## src/rtl/recolector_bytes_pkg.sv

```systemverilog
// Shared codes for the byte packer and its transmit-side twin.
// Width-select encodings and FSM state encodings.
package recolector_bytes_pkg;

    localparam logic [1:0] ANCHO_32 = 2'b00;
    localparam logic [1:0] ANCHO_16 = 2'b01;
    localparam logic [1:0] ANCHO_8  = 2'b10;

    typedef enum logic {
        IDLE = 1'b0,
        ACUM = 1'b1
    } estado_t;

endpackage

```

## src/rtl/recolector_bytes_if.sv

```systemverilog
// Byte-in / word-out bus of the receive packer.
// The master drives bytes and width select; the slave returns words.
interface recolector_bytes_if;

    logic [7:0]  in_8;
    logic        valid_in;
    logic [1:0]  PCLK;
    logic        MODO;
    logic [31:0] out;
    logic        valid_out;
    logic        ocupado;

    modport master (
        output in_8, valid_in, PCLK, MODO,
        input  out, valid_out, ocupado
    );

    modport slave (
        input  in_8, valid_in, PCLK, MODO,
        output out, valid_out, ocupado
    );

endinterface

```

## src/rtl/recolector_bytes_ancho.sv

```systemverilog
// Width decoder: PCLK/MODO to bytes per word (1, 2 or 4).
// Purely combinational so the transmitter can reuse it.
module decodificador_ancho
    import recolector_bytes_pkg::*;
(
    input  logic [1:0] PCLK,
    input  logic       MODO,
    output logic [2:0] n_bytes
);

    always_comb begin
        n_bytes = 3'd1;
        unique case (1'b1)
            (MODO || PCLK == ANCHO_32):
                n_bytes = 3'd4;
            (!MODO && PCLK == ANCHO_16):
                n_bytes = 3'd2;
            default:
                n_bytes = 3'd1;
        endcase
    end

endmodule

```

## src/rtl/recolector_bytes.sv

```systemverilog
// Packs a received byte stream into 32/16/8-bit words.
// Width is latched at word start; output is registered.
module recolector_bytes
    import recolector_bytes_pkg::*;
#(
    parameter bit MSB_PRIMERO = 1'b1
) (
    input logic               clk,
    input logic               reset_L,
    recolector_bytes_if.slave bus
);

    estado_t     st, st_n;
    logic [1:0]  cnt, cnt_n;
    logic [2:0]  n_dec, n_lat, n_lat_n, n_ef;
    logic [31:0] sr, sr_n, base;
    logic [31:0] out_q;
    logic        vo_q;
    logic        fin;

    decodificador_ancho u_dec (
        .PCLK    (bus.PCLK),
        .MODO    (bus.MODO),
        .n_bytes (n_dec)
    );

    // A new word uses the live width and a cleared
    // shift register so unused upper bytes read 0.
    always_comb begin
        st_n    = st;
        cnt_n   = cnt;
        n_lat_n = n_lat;
        sr_n    = sr;
        fin     = 1'b0;
        n_ef    = (cnt == 2'd0) ? n_dec : n_lat;
        base    = (cnt == 2'd0) ? '0 : sr;
        if (bus.valid_in) begin
            n_lat_n = n_ef;
            if (MSB_PRIMERO)
                sr_n = {base[23:0], bus.in_8};
            else
                sr_n = base |
                  ({24'h0, bus.in_8} << {cnt, 3'b000});
            if ({1'b0, cnt} == n_ef - 3'd1) begin
                fin   = 1'b1;
                cnt_n = 2'd0;
                st_n  = IDLE;
            end else begin
                cnt_n = cnt + 2'd1;
                st_n  = ACUM;
            end
        end
    end

    always_ff @(posedge clk or negedge reset_L) begin
        if (!reset_L) begin
            st    <= IDLE;
            cnt   <= 2'd0;
            n_lat <= 3'd1;
            sr    <= '0;
        end else begin
            st    <= st_n;
            cnt   <= cnt_n;
            n_lat <= n_lat_n;
            sr    <= sr_n;
        end
    end

    always_ff @(posedge clk or negedge reset_L) begin
        if (!reset_L) begin
            out_q <= '0;
            vo_q  <= 1'b0;
        end else begin
            vo_q <= fin;
            if (fin)
                out_q <= sr_n;
        end
    end

    assign bus.out       = out_q;
    assign bus.valid_out = vo_q;
    assign bus.ocupado   = (st == ACUM);

endmodule

```

## src/flat_wrapper.sv

```systemverilog
// flat-port wrapper written by rule: the top's interface ports become plain ports
module recolector_bytes_flat import recolector_bytes_pkg::*;
#(
    parameter bit MSB_PRIMERO = 1'b1
)
  (clk, reset_L, bus_in_8, bus_valid_in, bus_PCLK, bus_MODO, bus_out, bus_valid_out, bus_ocupado);
  recolector_bytes_if bus_i ();
  input logic clk;
  input logic reset_L;
  input wire logic [$bits(bus_i.in_8)-1:0] bus_in_8;
  input wire logic [$bits(bus_i.valid_in)-1:0] bus_valid_in;
  input wire logic [$bits(bus_i.PCLK)-1:0] bus_PCLK;
  input wire logic [$bits(bus_i.MODO)-1:0] bus_MODO;
  output wire logic [$bits(bus_i.out)-1:0] bus_out;
  output wire logic [$bits(bus_i.valid_out)-1:0] bus_valid_out;
  output wire logic [$bits(bus_i.ocupado)-1:0] bus_ocupado;
  assign bus_i.in_8 = bus_in_8;
  assign bus_i.valid_in = bus_valid_in;
  assign bus_i.PCLK = bus_PCLK;
  assign bus_i.MODO = bus_MODO;
  assign bus_out = bus_i.out;
  assign bus_valid_out = bus_i.valid_out;
  assign bus_ocupado = bus_i.ocupado;
  recolector_bytes #(.MSB_PRIMERO(MSB_PRIMERO)) u_core (.clk(clk), .reset_L(reset_L), .bus(bus_i));
endmodule
```

## config.mk

```make
export PLATFORM = ihp-sg13g2
export DESIGN_NAME = recolector_bytes_flat
export DESIGN_NICKNAME = d
export VERILOG_FILES = /design/src/rtl/recolector_bytes_pkg.sv /design/src/rtl/recolector_bytes_if.sv /design/src/rtl/recolector_bytes_ancho.sv /design/src/rtl/recolector_bytes.sv /design/src/flat_wrapper.sv
export SDC_FILE = /design/constraint.sdc
export NUM_CORES = 1
export LEC_CHECK = 0
export BUFFER_PORTS_ARGS = -buffer_cell sg13g2_buf_2
export CAP_MARGIN = 10
export CORE_AREA = 18 18 102 147
export DETAILED_ROUTE_END_ITERATION = 7
export DIE_AREA = 0 0 120 165
export HOLD_SLACK_MARGIN = 0.12
export PLACE_DENSITY = 0.73
export SLEW_MARGIN = 10
export SYNTH_ARGS = -nofsm -noshare
export SYNTH_HDL_FRONTEND = slang
export SYNTH_SLANG_ARGS = --single-unit
```

## constraint.sdc

```tcl
create_clock -name clk -period 2.3 [get_ports clk]
set_input_delay 0.115 -clock clk [delete_from_list [all_inputs] [get_ports clk]]
set_output_delay 0.115 -clock clk [all_outputs]
set_load 0.1 [all_outputs]
```

==> run summary <==
status: finished, violations left
failing checks: max-fanout violations
nets: 337
fin util: 55.1%
IO Count: 48
Worst R2R Setup Slack: 0.85 ns
synth warn: 1
# diodes: 0
Max Slew Vio Count: 0
Mapped Cells: 233
Metal3 wire len: 2.98 mm
DRT antenna net count: 0
n_taps: 0
worst setup path start: u_core.cnt[1]
Post-synth top flop: dfrbpq_1
final setup fails: 0
Synth cell types: 22
Post-Route WL: 7.68 mm
port bufs: 47
Worst R2R Start: u_core.cnt[1]
Lkg Pwr: 325 nW
first-pass GRT wire length: 12.4 mm
Logic pwr share: 32.8%
startpoint types: flip-flop
CP Data Required Time: 2.51 ns
Tightest Hold Check Type: flip-flop to flip-flop
Internal Dissipation: 2.84 mW
unrepaired setup endpoints after global routing: no
Clock Latency Late Sink: 0.32 ns
Mapped Nets: 247
Post-route DRC: 0
Post-CTS Resized: 0
mapped cell area: 4640 um2
NetSw: 1.53 mW
final clock skew: 0.00402 ns
vias: 1800
post-synth top area cell: dfrbpq_1
die area: 19800 um2
Seq pwr share: 48.7%
worst slack, placed: 0.851 ns
Root Buffer: buf_4
Final min period: 1.45 ns
max-fanout violation count: 1
Die X-Extent: 120 um
Worst Setup EP: u_core.bus.out[3]
wire length per cell: 23.8 um
CTS tree: done
Sw Ratio: 34.9%
gpl congestion: 0.472
Tightest Pin Transition: 0.286 ns
Metal4 WL post-DR: 187 um
core area: 10400 um2
R2R Path End: u_core.bus.out[3]
flops & latches, synth: 63
Metal2 Routed Length: 4.51 mm
peak supply drop: 4.30 mV
GRT Resource Usage Total: 5.85%
CTS Buf Count: 17
clock share of power: 18.5%
Hold Crit Depth: 2
Detail Placement HPWL: 5.80 mm
max cap viols: 0
count leader, synth: dfrbpq_1
initial antenna violation count: 0
Post-synth top cells: 63 x dfrbpq_1, 44 x inv_1, 29 x o21ai_1, 27 x nand2_1
fin crit share: 63.1%
htree depth: 4
Rows: 33
CP Max Fanout: 7
Final Hold Violating Endpoints: 0
mean post-synth cell area: 19.9 um2
Post-Place Cells: 289
critical setup path kind: flip-flop to flip-flop
largest net degree at the start of global routing: 17
Tot Pwr: 4.37 mW
Seq/Total Area, Yosys: 66.5%
share of the synthesized area in the top cell type: 66.5%
post-synthesis to final-layout area growth: 23.6%
die height: 165 um
via/cell ratio: 5.59
power per cell area: 761 nW/um2
clock sinks: 63
ranking of synthesized cells by area: dfrbpq_1 66%, mux2_1 7.0%, o21ai_1 5.7%
f_max: 689 MHz
clk buf depth: 2
Critical Path Sink Type: flip-flop
final worst setup slack: 0.848 ns
drt pass-1 iters: 4
Finished Layout Cells: 322
ratio of cells with drive above 1 in the final layout: 21.1%
Slew HR: 88.6%
vias in the first global route: 1934
initial core utilization: 44.6%
setup total negative slack: 0 ns
worst reg2reg path depth: 7
grt total ovfl: 0
Clock Pin Slew Worst Setup and Hold Paths: 0.03 ns
initial DRC count: 78
Critical Path AT: 1.66 ns
## power groups by stage
| stage | registers [mW] | logic (mW) | clock network [mW] |
|---|---|---|---|
| after floorplan | 2.97 | 0.299 | 0 |
| after CTS | 2.13 | 1.45 | 0.823 |
| after detailed placement | 2.14 | 1.43 | 0 |
| after global placement | 2.14 | 1.42 | 0 |
| after global routing | 2.16 | 1.51 | 0.863 |
| final | 2.13 | 1.43 | 0.807 |
## registers in the layout, summed over array words and instances (netlist names)
register	count
u_core.n_lat	3
u_core.bus.valid_out	1
u_core.sr	24
u_core.cnt	2
u_core.bus.ocupado	1
u_core.bus.out	32
## routing by layer
metal   vias up  global-route usage (%)  part of all wire (%)
Metal2      777                    16.5                    59
Metal1      987                       -                     -
Metal3       36                    7.98                    39
Metal4        0                       0                   2.4
Metal5        -                       0                     0
## critical path, stage by stage (launching register included)
cell and delay [ns]:
dfrbpq_1 0.22, nor2b_2 0.15, a22oi_1 0.12, nand2b_1 0.14, nand2_2 0.11, buf_1 0.20, buf_1 0.21, mux2_1 0.19
## cells by family after synthesis
kind of cell | Yosys count | share of synthesized area, %
flip-flops | 63 | 66.5
buffers and inverters | 56 | 7.85
AO/OA/AOI/OAI | 50 | 10.6
AND/OR/NAND/NOR | 46 | 8.05
multiplexers | 18 | 7.03
## area by class of cell
| cell class | instances | area [um2] |
|---|---|---|
| clock buffer | 17 | 392 |
| inverter | 44 | 240 |
| timing repair buffer | 83 | 824 |
| fill | 587 | 4680 |
| multi-input combinational | 114 | 1190 |
| clock inverter | 1 | 5.44 |
| sequential | 63 | 3090 |
## what timing repair did
action | CTS | global route
hold endpoints to repair | 26 | 0
setup buffers | 0 | 0
hold buffers | 15 | 0
## stage by stage
step                cell area [um2]  hold slack [ns]
floorplan                      4640            0.212
global placement               5100            0.274
detailed placement             5100            0.283
CTS                            5740            0.291
global route                   5740            0.305
finish                         5740            0.287
## cells in the final DEF, fill, tap and decap left out
master	count
dfrbpq_1	63
buf_2	47
inv_1	45
o21ai_1	29
nand2_1	27
buf_1	21
a22oi_1	18
mux2_1	18
buf_8	16
dlygate4sd3_1	15
nor2_1	4
nand3_1	4
nor2b_1	3
nor2b_2	2
a21o_1	2
nor2_2	1
and2_1	1
or2_1	1
nand2b_1	1
nand2_2	1
nor4_1	1
a21oi_1	1
buf_4	1
## worst min-delay path by stage
stage                     slack [ns]            endpoint     startpoint
after global routing            0.31  u_core.bus.out[25]  u_core.sr[17]
after global placement          0.27  u_core.bus.out[25]  u_core.sr[17]
after floorplan                 0.21  u_core.bus.ocupado        reset_L
final                           0.29  u_core.bus.out[29]  u_core.sr[21]
after CTS                       0.29  u_core.bus.out[29]  u_core.sr[21]
after detailed placement        0.28  u_core.bus.out[25]  u_core.sr[17]
Note: power is estimated with default switching activity, not from simulation.
